**config.mk**
```make
export PLATFORM = ihp-sg13g2
export DESIGN_NAME = cdu_incr_sequencer
export DESIGN_NICKNAME = d
export VERILOG_FILES = /design/src/rtl/cdu_seq_pkg.sv /design/src/rtl/cdu_rr_pick.sv /design/src/rtl/cdu_incr_sequencer.sv
export SDC_FILE = /design/constraint.sdc
export NUM_CORES = 1
export LEC_CHECK = 0
export ABC_AREA = 1
export BUFFER_PORTS_ARGS = -buffer_cell sg13g2_buf_2
export CAP_MARGIN = 20
export CORE_UTILIZATION = 40
export DETAILED_ROUTE_END_ITERATION = 12
export PLACE_DENSITY = 0.67
export SLEW_MARGIN = 40
export SYNTH_ARGS = -nofsm -noshare
export SYNTH_HDL_FRONTEND = slang
export SYNTH_SLANG_ARGS = --single-unit
```
**constraint.sdc**
```tcl
create_clock -name clk -period 6.55 [get_ports clk]
set_clock_uncertainty 0.1 [all_clocks]
set_input_delay 1.31 -clock clk [delete_from_list [all_inputs] [get_ports clk]]
set_output_delay 1.31 -clock clk [all_outputs]
set_load 0.05 [all_outputs]
```
**src/rtl/cdu_seq_pkg.sv**
```systemverilog
// cdu_seq_pkg: shared FSM states and saturating backlog arithmetic for the increment sequencer
package cdu_seq_pkg;
  typedef enum logic [1:0] {ST_IDLE, ST_OFFER, ST_GAP} state_e;
  function automatic int sat_max(input int bw);
    return (1 << (bw - 1)) - 1;
  endfunction
  function automatic int sat_min(input int bw);
    return -sat_max(bw);
  endfunction
  function automatic int sat_add(input int a, input int d, input int bw);
    int s;
    s = a + d;
    return s > sat_max(bw) ? sat_max(bw) : s < sat_min(bw) ? sat_min(bw) : s;
  endfunction
endpackage

```
**src/rtl/cdu_rr_pick.sv**
```systemverilog
// cdu_rr_pick: first set request at or after ptr, wrapping modulo NCH
module cdu_rr_pick #(
  parameter int NCH = 5,
  parameter int CW  = $clog2(NCH)
) (
  input  logic [NCH-1:0] req,
  input  logic [CW-1:0]  ptr,
  output logic [CW-1:0]  grant,
  output logic           found
);
  logic [CW-1:0] idx;
  // scan from farthest to nearest so the nearest hit wins
  always_comb begin
    grant = '0;
    idx   = '0;
    found = |req;
    for (int k = NCH - 1; k >= 0; k--) begin
      idx = CW'((int'(ptr) + k) % NCH);
      if (req[idx]) grant = idx;
    end
  end
endmodule

```
**src/rtl/cdu_incr_sequencer.sv**
```systemverilog
// cdu_incr_sequencer: per-channel signed backlogs serialised round-robin into +/- pulses
module cdu_incr_sequencer
  import cdu_seq_pkg::*;
#(
  parameter int NCH = 5,
  parameter int BW  = 4,
  parameter int GAP = 2,
  parameter int CW  = $clog2(NCH)
) (
  input  logic           clk,
  input  logic           rst,
  input  logic [NCH-1:0] up_req,
  input  logic [NCH-1:0] dn_req,
  input  logic [NCH-1:0] zero,
  output logic           out_valid,
  output logic [CW-1:0]  out_chan,
  output logic           out_dir,
  input  logic           out_ready,
  output logic [NCH-1:0] ovf,
  output logic           busy
);
  localparam int GW = $clog2(GAP + 1) + 1;
  state_e        state_q, state_d;
  logic [CW-1:0] rr_q, rr_d, out_chan_q, out_chan_d, grant;
  logic          out_valid_q, out_valid_d, out_dir_q, out_dir_d, busy_q, busy_d, found;
  logic [GW-1:0] gap_q, gap_d;
  logic [NCH-1:0] nz, nz_d, neg;
  for (genvar i = 0; i < NCH; i++) begin : g_ch
    logic signed [BW-1:0] bl_q, bl_d;
    logic ov_q, ov_d, acc;
    int d, s;
    assign acc = out_valid_q & out_ready & (out_chan_q == CW'(i));
    // net change this cycle, saturated; a clipped change marks sticky overflow; zero wins over everything
    always_comb begin
      d = int'(up_req[i]) - int'(dn_req[i]) - (acc ? (out_dir_q ? 1 : -1) : 0);
      s = sat_add(int'(bl_q), d, BW);
      bl_d = zero[i] ? '0 : BW'(s);
      ov_d = zero[i] ? 1'b0 : ov_q | (s != int'(bl_q) + d);
    end
    // backlog and overflow registers
    always_ff @(posedge clk) begin
      if (rst) begin
        bl_q <= '0;
        ov_q <= 1'b0;
      end else begin
        bl_q <= bl_d;
        ov_q <= ov_d;
      end
    end
    assign nz[i]   = bl_q != '0;
    assign nz_d[i] = bl_d != '0;
    assign neg[i]  = bl_q[BW-1];
    assign ovf[i]  = ov_q;
  end
  cdu_rr_pick #(.NCH(NCH), .CW(CW)) u_pick (
    .req  (nz),
    .ptr  (rr_q),
    .grant(grant),
    .found(found)
  );
  // offer/accept/gap sequencing; an offer, once latched, is held until accepted
  always_comb begin
    state_d     = state_q;
    rr_d        = rr_q;
    out_valid_d = out_valid_q;
    out_chan_d  = out_chan_q;
    out_dir_d   = out_dir_q;
    gap_d       = gap_q;
    case (state_q)
      ST_IDLE: if (found) begin
        state_d     = ST_OFFER;
        out_valid_d = 1'b1;
        out_chan_d  = grant;
        out_dir_d   = !neg[grant];
      end
      ST_OFFER: if (out_ready) begin
        state_d     = GAP > 0 ? ST_GAP : ST_IDLE;
        out_valid_d = 1'b0;
        rr_d        = out_chan_q == CW'(NCH - 1) ? '0 : out_chan_q + 1'b1;
        gap_d       = '0;
      end
      ST_GAP: begin
        gap_d   = gap_q + 1'b1;
        state_d = gap_q == GW'(GAP - 1) ? ST_IDLE : ST_GAP;
      end
      default: state_d = ST_IDLE;
    endcase
    busy_d = |nz_d | out_valid_d;
  end
  // sequencer state registers
  always_ff @(posedge clk) begin
    if (rst) begin
      state_q     <= ST_IDLE;
      rr_q        <= '0;
      out_valid_q <= 1'b0;
      out_chan_q  <= '0;
      out_dir_q   <= 1'b0;
      gap_q       <= '0;
      busy_q      <= 1'b0;
    end else begin
      state_q     <= state_d;
      rr_q        <= rr_d;
      out_valid_q <= out_valid_d;
      out_chan_q  <= out_chan_d;
      out_dir_q   <= out_dir_d;
      gap_q       <= gap_d;
      busy_q      <= busy_d;
    end
  end
  assign out_valid = out_valid_q;
  assign out_chan  = out_chan_q;
  assign out_dir   = out_dir_q;
  assign busy      = busy_q;
endmodule
```
-- Yosys cells after proc, flatten, opt, wreduce, memory -nomap -nowiden
Index checks and enable logic that the tools add are counted.
- register bits after elaboration: 39
- input port bits: 18
- add/subtract/negate cells: 21
- divide/modulo/power cells: 5
- magnitude comparators: 16
- equal/unequal tests: 14
- muxes and demuxes: 48
- bitwise logic cells: 12
- reductions and logical operators: 25
- operators by type and width (cell ; count):
    $mux 32 ; 16
    $add 4x32->32 ; 5
    $gt 32x4->1 const B ; 5
    $lt 32x4->1 const B ; 5
    $ne 32x32->1 ; 5
    $sub 2x32->32 ; 5
    $mod 32x4->32 const B ; 4
    $reduce_bool 4->1 ; 10
    $mod 4x4->32 const B ; 1
    $lt 3x4->1 const B ; 6
    $mux 3 ; 7
    $mux 4 ; 5
    $bmux 1 s3 ; 6
    $reduce_or 2->1 ; 5
    $reduce_or 5->1 ; 2
    $sub 1x1->2 ; 5
    $add 3x2->4 const B ; 2
    $mux 1 ; 8
    $reduce_and 2->1 ; 4
    $add 3x1->3 const B ; 2
    $and 1x1->1 ; 6
    $eq 3x1->1 const B ; 2
    $eq 3x2->1 const B ; 2
    $mux 2 ; 3
    14 further kinds ; 20

-- Longest topological paths before layout
Gate-level depths: netlist of run 1.
- depth in word-level cells: 12
- depth in mapped cells: 23
- depth with buffers taken out: 22

-- Modules after synthesis
Synthesis of run 1 repeated with hierarchy kept, for this count alone.
- cells, all modules: 684
- area total of the unflattened synthesis: 7384.6 sq um
- modules (own cells, without submodules) (module ; instances ; cells each ; area an instance (sq um) ; sequential area each (sq um)):
    cdu_incr_sequencer ; 1 ; 578 ; 6519.1 ; 1910.6
    cdu_rr_pick ; 1 ; 106 ; 865.5 ; 0.0

-- Least setup slack after synthesis of run 1
OpenSTA, ideal clock, no wires.
- kind: input -> register
- start: in out_ready
- end: reg busy_q (netlist: busy)
- arrival: 2.858 ns
- data required time: 6.334 ns
- slack: 3.476 ns
- stages on the path: 19
- buffers on the path: 0
- cell sequence: nand2_2 -> nor2_2 -> nand2_2 -> nor2_2 -> nand2_2 -> nor2b_2 -> xnor2_1 -> xnor2_1 -> nand2_2 -> nand2_2 -> xor2_1 -> nand2_2 -> nand2_2 -> nand3_1 -> nand2_1 -> nor2b_2 -> nand2_2 -> nor2_2 -> nor2_2
- word-level cells in the longest chain between the ends: 12
- elaborated cells between the ends (all ways): 55
- classes of those cells: add/sub: 10; order compare: 10; mux: 22; bitwise: 7; reduce/logical: 6
- ends and longest elaborated chain (item ; RTL line ; source):
    start, declared ; cdu_incr_sequencer.sv:18 ; input logic out_ready,
    $and 1x1->1 (2 in a row) ; cdu_incr_sequencer.sv:32 ; assign acc = out_valid_q & out_ready & (out_chan_q == CW'(i));
    $mux 32 ; cdu_incr_sequencer.sv:35 ; d = int'(up_req[i]) - int'(dn_req[i]) - (acc ? (out_dir_q ? 1 : -1) : 0);
    $sub 2x32->32 ; cdu_incr_sequencer.sv:35 ;
    $add 4x32->32 ; cdu_seq_pkg.sv:12 ; s = a + d;
    $lt 32x4->1 ; cdu_seq_pkg.sv:13 ; return s > sat_max(bw) ? sat_max(bw) : s < sat_min(bw) ? sat_min(bw) : s;
    $mux 32 (2 in a row) ; cdu_seq_pkg.sv:13 ;
    $mux 4 ; cdu_incr_sequencer.sv:37 ; bl_d = zero[i] ? '0 : BW'(s);
    $reduce_bool 4->1 ; cdu_incr_sequencer.sv:51 ; assign nz_d[i] = bl_d != '0;
    $reduce_or 5->1 ; cdu_incr_sequencer.sv:88 ; busy_d = |nz_d | out_valid_d;
    $or 1x1->1 * ; cdu_incr_sequencer.sv:88 ;
    end signal, assigned ; cdu_incr_sequencer.sv:107 ; busy_q <= busy_d;
    end, declared ; cdu_incr_sequencer.sv:25 ; logic out_valid_q, out_valid_d, out_dir_q, out_dir_d, busy_q, busy_d, found;
Mark *: on every way between the ends. The rest lies on a longest branch, timed or not.
A chain may end at the register's enable or synchronous reset.

-- Worst setup path in the final report of run 1
Same ends and word-level chain as after synthesis.

==> results.toml, run 1 <==
[timing]
finalHoldViolCount = 0
drv_fanout = 0
max_slew_margin = 0.787
fin_crit_sh = 0.495
max_freq_ghz = 0.308
rsz0062_at_grt = "no"
setup-tns-final_ns = 0
drv_slew = 0
setup_viol = 0
min_period_ns = 3.24
worstMarginPinSlew_ns = 0.533

[cts]
hold_buffers = 0
cts_max_level = 3
cts_resized = 0
cts_setup_buffers = 0
clk_pin_slew_worst_paths_ns = 0.04
cts_tree = "built"
cts_root_buffer = "buf_4"
worstSkewPairLatency_ns = 0.23
cts_num_sinks = 39
cts_made_buffers = 9
clockBufferDepth = 2

[placed_design]
dpl.cell_count = 635
dp_hpwl_um = 10100
io_buffers = 28
gp_congestion = 0.483
placed_area_um2 = 7100

[cells_and_area]
finalNetCount = 664
drive_gt1_frac = 0.126
syn2layout_area_growth_pct = 8.46
diodes = 0
finalInstanceArea_um2 = 7240
instances_no_fill = 645

[drt]
drc_errors = 0
wl_metal2_um = 6410
drtAntennaViolNets = 0
vias = 3473
drt_first_pass_iters = 4
drt_iter0_drc = 230
wirelength_um = 11900
metal3_length_um = 5200
routedWlPerCell_um = 18.4
route.metal4.wl_um = 263
viasPerCell = 5.38

[power]
power.density_nw_per_um2 = 198
p_leak_nw = 567
switching_share = 0.449
pwr-share-seq = 0.320
power.internal_mw = 0.789
ir_worst_vdd_mv = 5.35
combPwrFrac = 0.606
pwr-share-clk = 0.074
power.switching_mw = 0.643

[yosys]
synth.distinct_cells = 30
syn_avg_cell_area_um2 = 11.6
ys_seq_area_frac = 0.286
synth.ff_latch_count = 39
syn_area_um2 = 6670
synth_ff_type = "dfrbpq_1"
yosysWarnings = 1
syn_inst = 577

[global_routing]
gr-max-usage-layer = "Metal2"
grt_pass1_wl_um = 19600
track_usage = 0.0629
grt_max_degree = 9
gr-usage-metal4 = 0
gr-usage-metal2 = 0.156
globalRouteOverflowTotal = 0
grt_pass1_vias = 3527
antenna_found_initial = 0
grt_use_metal3 = 0.101

[floorplanning]
die_x_um = 164
core_area_um2 = 16000
rows = 33
die-area_um2 = 26900
taps = 0
start_util = 0.416
die_y_um = 164
io_pins = 29

[critical_path]
cp_cell_sequence = "buf_2 -> nand2_2 -> nor2_2 -> nand3_1 -> xnor2_1 -> nor2_1 -> nor2_1 -> o21ai_1 -> o21ai_1 -> nand2_1 -> nand2_2 -> xnor2_1 -> nand2_1 -> nand2_1 -> nand2_1 -> nor2_1 -> nand3_1 -> nand2_1 -> nand2_2 -> nor2_2 -> nor2_2"
cp_max_fo = 7
crit_type = "in2reg"
critPathLaunchType = "input port"
cp-end-kind = "flop"
rr_startpoint = "out_chan[1]"
crit_path_max_incr_delay_ns = 0.27
path_common_cell = "nand2_1"
required_ns = 6.56
critical_path_arrival_ns = 3.25
critPathLaunch = "out_ready"
cp_slowest_cell = "nand3_1"

[job]
cap_violations = 0

[hold_path]
hold_class = "reg2reg"
hold_path.startpoint = "g_ch[2].ov_q"

[run_status]
status = "completed"
==> synthesized netlist by cell type (6+ instances only) <==
cell type	number	share of area
nor3_1	6	0.0082
inv_1	80	0.065
nor2b_1	19	0.026
nand2_1	101	0.11
xnor2_1	47	0.10
nor2_1	65	0.071
a21oi_1	55	0.075
nand2b_1	21	0.029
nor2_2	15	0.024
xor2_1	10	0.022
buf_1	6	0.0065
o21ai_1	33	0.045
dfrbpq_1	39	0.29
nor2b_2	9	0.017
nand3_1	26	0.035
nand2_2	18	0.029
==> stage by stage <==
step	worst slack [ns]	hold slack, ns	total power [mW]	utilization
final	3.31	0.209	1.43	0.451
after global routing	3.07	0.232	1.56	0.451
after global placement	3.15	0.184	1.31	0.442
after detailed placement	3.09	0.194	1.32	0.442
after CTS	3.32	0.217	1.44	0.451
after floorplan	3.48	0.170	1.15	-
==> routing by layer <==
metal | up-vias | share of wire
Metal5 | - | 0
Metal4 | 0 | 0.022
Metal3 | 55 | 0.44
Metal2 | 1475 | 0.54
Metal1 | 1943 | -
==> power by group through the flow <==
stage | Combinational, mW | Sequential [mW] | Clock, mW
6_report | 0.868 | 0.459 | 0.105
4_1_cts | 0.867 | 0.460 | 0.109
5_1_grt | 0.974 | 0.466 | 0.119
3_5_place_dp | 0.861 | 0.464 | 0
2_1_floorplan | 0.688 | 0.467 | 0
3_3_place_gp | 0.843 | 0.462 | 0
==> area by class of cell <==
cell class	instances	area, um2
fill	1062	8810
multi-input combinational	445	4190
sequential	39	1910
inverter	81	443
tie	39	283
timing repair buffer	31	276
clock buffer	9	131
clock inverter	1	5.44
==> layout by cell type (no fill, tap or decap), types with 4 or more instances in the layout <==
| cell | netlist | routed |
|---|---|---|
| a21oi_1 | 55 | 55 |
| and2_1 | 4 | 4 |
| buf_2 | 2 | 28 |
| buf_4 | 1 | 9 |
| dfrbpq_1 | 39 | 39 |
| inv_1 | 80 | 81 |
| nand2_1 | 101 | 101 |
| nand2_2 | 18 | 18 |
| nand2b_1 | 21 | 21 |
| nand3_1 | 26 | 26 |
| nand3b_1 | 4 | 4 |
| nor2_1 | 65 | 65 |
| nor2_2 | 15 | 15 |
| nor2b_1 | 19 | 19 |
| nor2b_2 | 9 | 9 |
| nor3_1 | 6 | 6 |
| o21ai_1 | 33 | 33 |
| tiehi | 1 | 39 |
| xnor2_1 | 47 | 47 |
| xor2_1 | 10 | 10 |
==> critical path: cells and delay by family <==
kind,cells,cell delay (ns)
buffers and inverters,1,0.06
AOI/OAI and AO/OA,2,0.17
and+or+nand+nor,16,1.39
xor gates and xnor gates,2,0.30
==> registers in the layout, indices dropped and copies added, names as in the netlist <==
name	cells
g_ch.bl_q	20
busy	1
out_dir	1
state_q	2
g_ch.ov_q	5
rr_q	3
out_chan	3
gap_q	3
out_valid	1
==> logic make-up after synthesis <==
| logic type | Yosys count | share of synthesized area |
|---|---|---|
| xor+xnor | 57 | 0.124 |
| compound gates | 93 | 0.129 |
| flops | 39 | 0.286 |
| buf+inv | 92 | 0.0849 |
| simple gates | 295 | 0.374 |
| other cells | 1 | 0.00109 |
==> path summary, 6_finish.rpt <==
path | end | slack [ns] | cells past startpoint
worst min register to register | g_ch[2].ov_q | 0.21 | 2
worst min-delay path | g_ch[2].ov_q | 0.21 | 2
worst max register to register | busy | 4.21 | 20
worst max-delay path | busy | 3.31 | 21
(Power assumes the default switching activity.)
==> run 2: changes to the inputs <==
Settings changed: ABC_AREA 1 to 0, PLACE_DENSITY 0.67 to 0.66.
Clock period 6.55 ns to 3.4 ns, I/O delays scaled along.
==> run 2 against run 1 <==
Via count up 25%. Non-clock buffer count up 29. Flip-flop and latch count stayed put. Core utilization is 3.8 points lower. Combinational power decreased by 18%. Critical endpoint unchanged. Die area up 12%.
==> results.toml, run 2 <==
[timing]
finalHoldViolCount = 0
worstMarginPinSlew_ns = 0.579
setup-tns-final_ns = 0
fin_ws_ns = 1.02
drv_slew = 0
min_period_ns = 2.38
setup_viol = 0
max_freq_ghz = 0.420
whs_ns = 0.199
rsz0062_at_grt = "no"
max_slew_margin = 0.769
drv_fanout = 0
fin_crit_sh = 0.700

[drt]
drt_iter0_drc = 258
drt_first_pass_iters = 5
vias = 4353
drc_errors = 0
viasPerCell = 6.65
wirelength_um = 15300
routedWlPerCell_um = 23.3
drtAntennaViolNets = 0

[yosys]
syn_avg_cell_area_um2 = 12.7
syn_inst = 603
synth_xor_area_frac = 0.0474
synth-compound-area-share = 0.225
synth.ff_latch_count = 39
muxShareOfSynthArea = 0.0294
yosys.area_share.simple = 0.318
synth.most_common_cell = "a21oi_1"
syn_area_um2 = 7660
yosys.area.top_type = "dfrbpq_1"
synth_top_area_frac = 0.250
ys_seq_area_frac = 0.250
netlist_top_cells_area = "dfrbpq_1 25%, a21oi_1 8.4%, nor2_1 6.4%"
yosysWarnings = 1
synth_comb_area_leader = "simple AND/OR/NAND/NOR gates"
synth_common_cells = "71 x a21oi_1, 68 x nor2_1, 50 x o21ai_1"
synth_ff_type = "dfrbpq_1"
synth.distinct_cells = 37

[global_routing]
grt_pass1_vias = 4089
globalRouteOverflowTotal = 0
track_usage = 0.0688
grt_pass1_wl_um = 24800
antenna_found_initial = 0
grt_max_degree = 9

[cells_and_area]
diodes = 0
top_regs = "g_ch.bl_q x20, g_ch.ov_q x5"
multiInputGateArea_um2 = 4750
finalNetCount = 674
finalInstanceArea_um2 = 7740
fill_cells = 1228
final_cell_mix = "71 x a21oi_1, 68 x nor2_1, 50 x o21ai_1"
largest_reg_flops = 20
fin_util = 0.413
largest_register = "g_ch.bl_q"
syn2layout_area_growth_pct = 1.11
final_common_cell = "a21oi_1"
ff_latch_area_um2 = 1910
drive_gt1_frac = 0.0748

[power]
pwr-share-seq = 0.441
pwr-share-clk = 0.130
ir_worst_vdd_mv = 1.49
combPwrFrac = 0.429
power.switching_mw = 0.599
switching_share = 0.362
power.density_nw_per_um2 = 214
p_leak_nw = 707
power.internal_mw = 1.05

[critical_path]
required_ns = 3.42
crit_type = "in2reg"
cp-end-kind = "flop"
critical_path_arrival_ns = 2.40
cp_max_fo = 8
critPathLaunchType = "input port"

[placed_design]
pre_cts_ws_ns = 0.827
gp_congestion = 0.506
dp_hpwl_um = 12200
placed_area_um2 = 7610
io_buffers = 28

[job]
cap_violations = 0

[floorplanning]
taps = 0
start_util = 0.408
core_area_um2 = 18700
io_pins = 29
rows = 36
die_y_um = 173
die_x_um = 173
die-area_um2 = 30100

[cts]
hold_buffers = 0
cts_max_level = 3
clockBufferDepth = 2
cts_resized = 0
cts_tree = "built"
cts_setup_buffers = 0
worstSkewPairLatency_ns = 0.24
cts_made_buffers = 9
clk_pin_slew_worst_paths_ns = 0.05
cts_root_buffer = "buf_4"
cts_num_sinks = 39

[run_status]
status = "completed"

[hold_path]
hold_class = "reg2reg"
## run 2: layer usage
layer	global-route usage	wire (um)	vias to the layer above
Metal5	0	54	-
Metal4	0.00210	861	5
Metal3	0.100	6380	185
Metal2	0.183	7990	1971
Metal1	-	-	2192
## run 2: layout make-up
| cell class | instances | share of cell area |
|---|---|---|
| flip-flops and latches | 39 | 0.247 |
| multi-input cells | 476 | 0.613 |
| repair buffers | 60 | 0.0628 |
| tie cells | 39 | 0.0366 |
| clock inverters | 1 | 0.000703 |
| inverters | 31 | 0.0230 |
| clock buffers | 9 | 0.0169 |
## run 2: critical path, cell delays in order
cell,delay (ns)
buf_2,0.09
nand3b_1,0.28
buf_1,0.21
nor3_1,0.18
a22oi_1,0.21
mux2_1,0.16
a21oi_1,0.10
nor2_1,0.08
nor4_1,0.19
and3_1,0.16
a21oi_1,0.05
## run 2: worst paths after layout
path / startpoint / end / slack [ns] / cells after the start
min reg2reg: g_ch[1].ov_q / g_ch[1].ov_q / 0.20 / 2
min: g_ch[1].ov_q / g_ch[1].ov_q / 0.20 / 2
max reg2reg: g_ch[3].bl_q[1] / out_dir / 1.14 / 10
max: out_ready / busy / 1.02 / 11
## run 2: stage by stage
| stage | instances | power, mW |
|---|---|---|
| after global placement | 645 | 1.42 |
| final | 655 | 1.65 |
| after floorplan | 641 | 1.33 |
| after CTS | 655 | 1.65 |
| after detailed placement | 645 | 1.43 |
| after global routing | 655 | 1.77 |
## run 2: kinds of logic (layout without fill, tap and decap cells)
| group | after synthesis | in the layout |
|---|---|---|
| other cells | 1 | 39 |
| mux | 10 | 10 |
| compound gates | 173 | 173 |
| simple gates | 268 | 268 |
| buf+inv | 87 | 101 |
| flops | 39 | 39 |
| xor+xnor | 25 | 25 |
## run 2: power groups by stage
stage	Sequential, mW	Combinational [mW]	Clock (mW)
4_1_cts	0.729	0.699	0.225
5_1_grt	0.735	0.785	0.246
3_5_place_dp	0.737	0.696	0
2_1_floorplan	0.745	0.582	0
3_3_place_gp	0.737	0.681	0
6_report	0.730	0.709	0.215
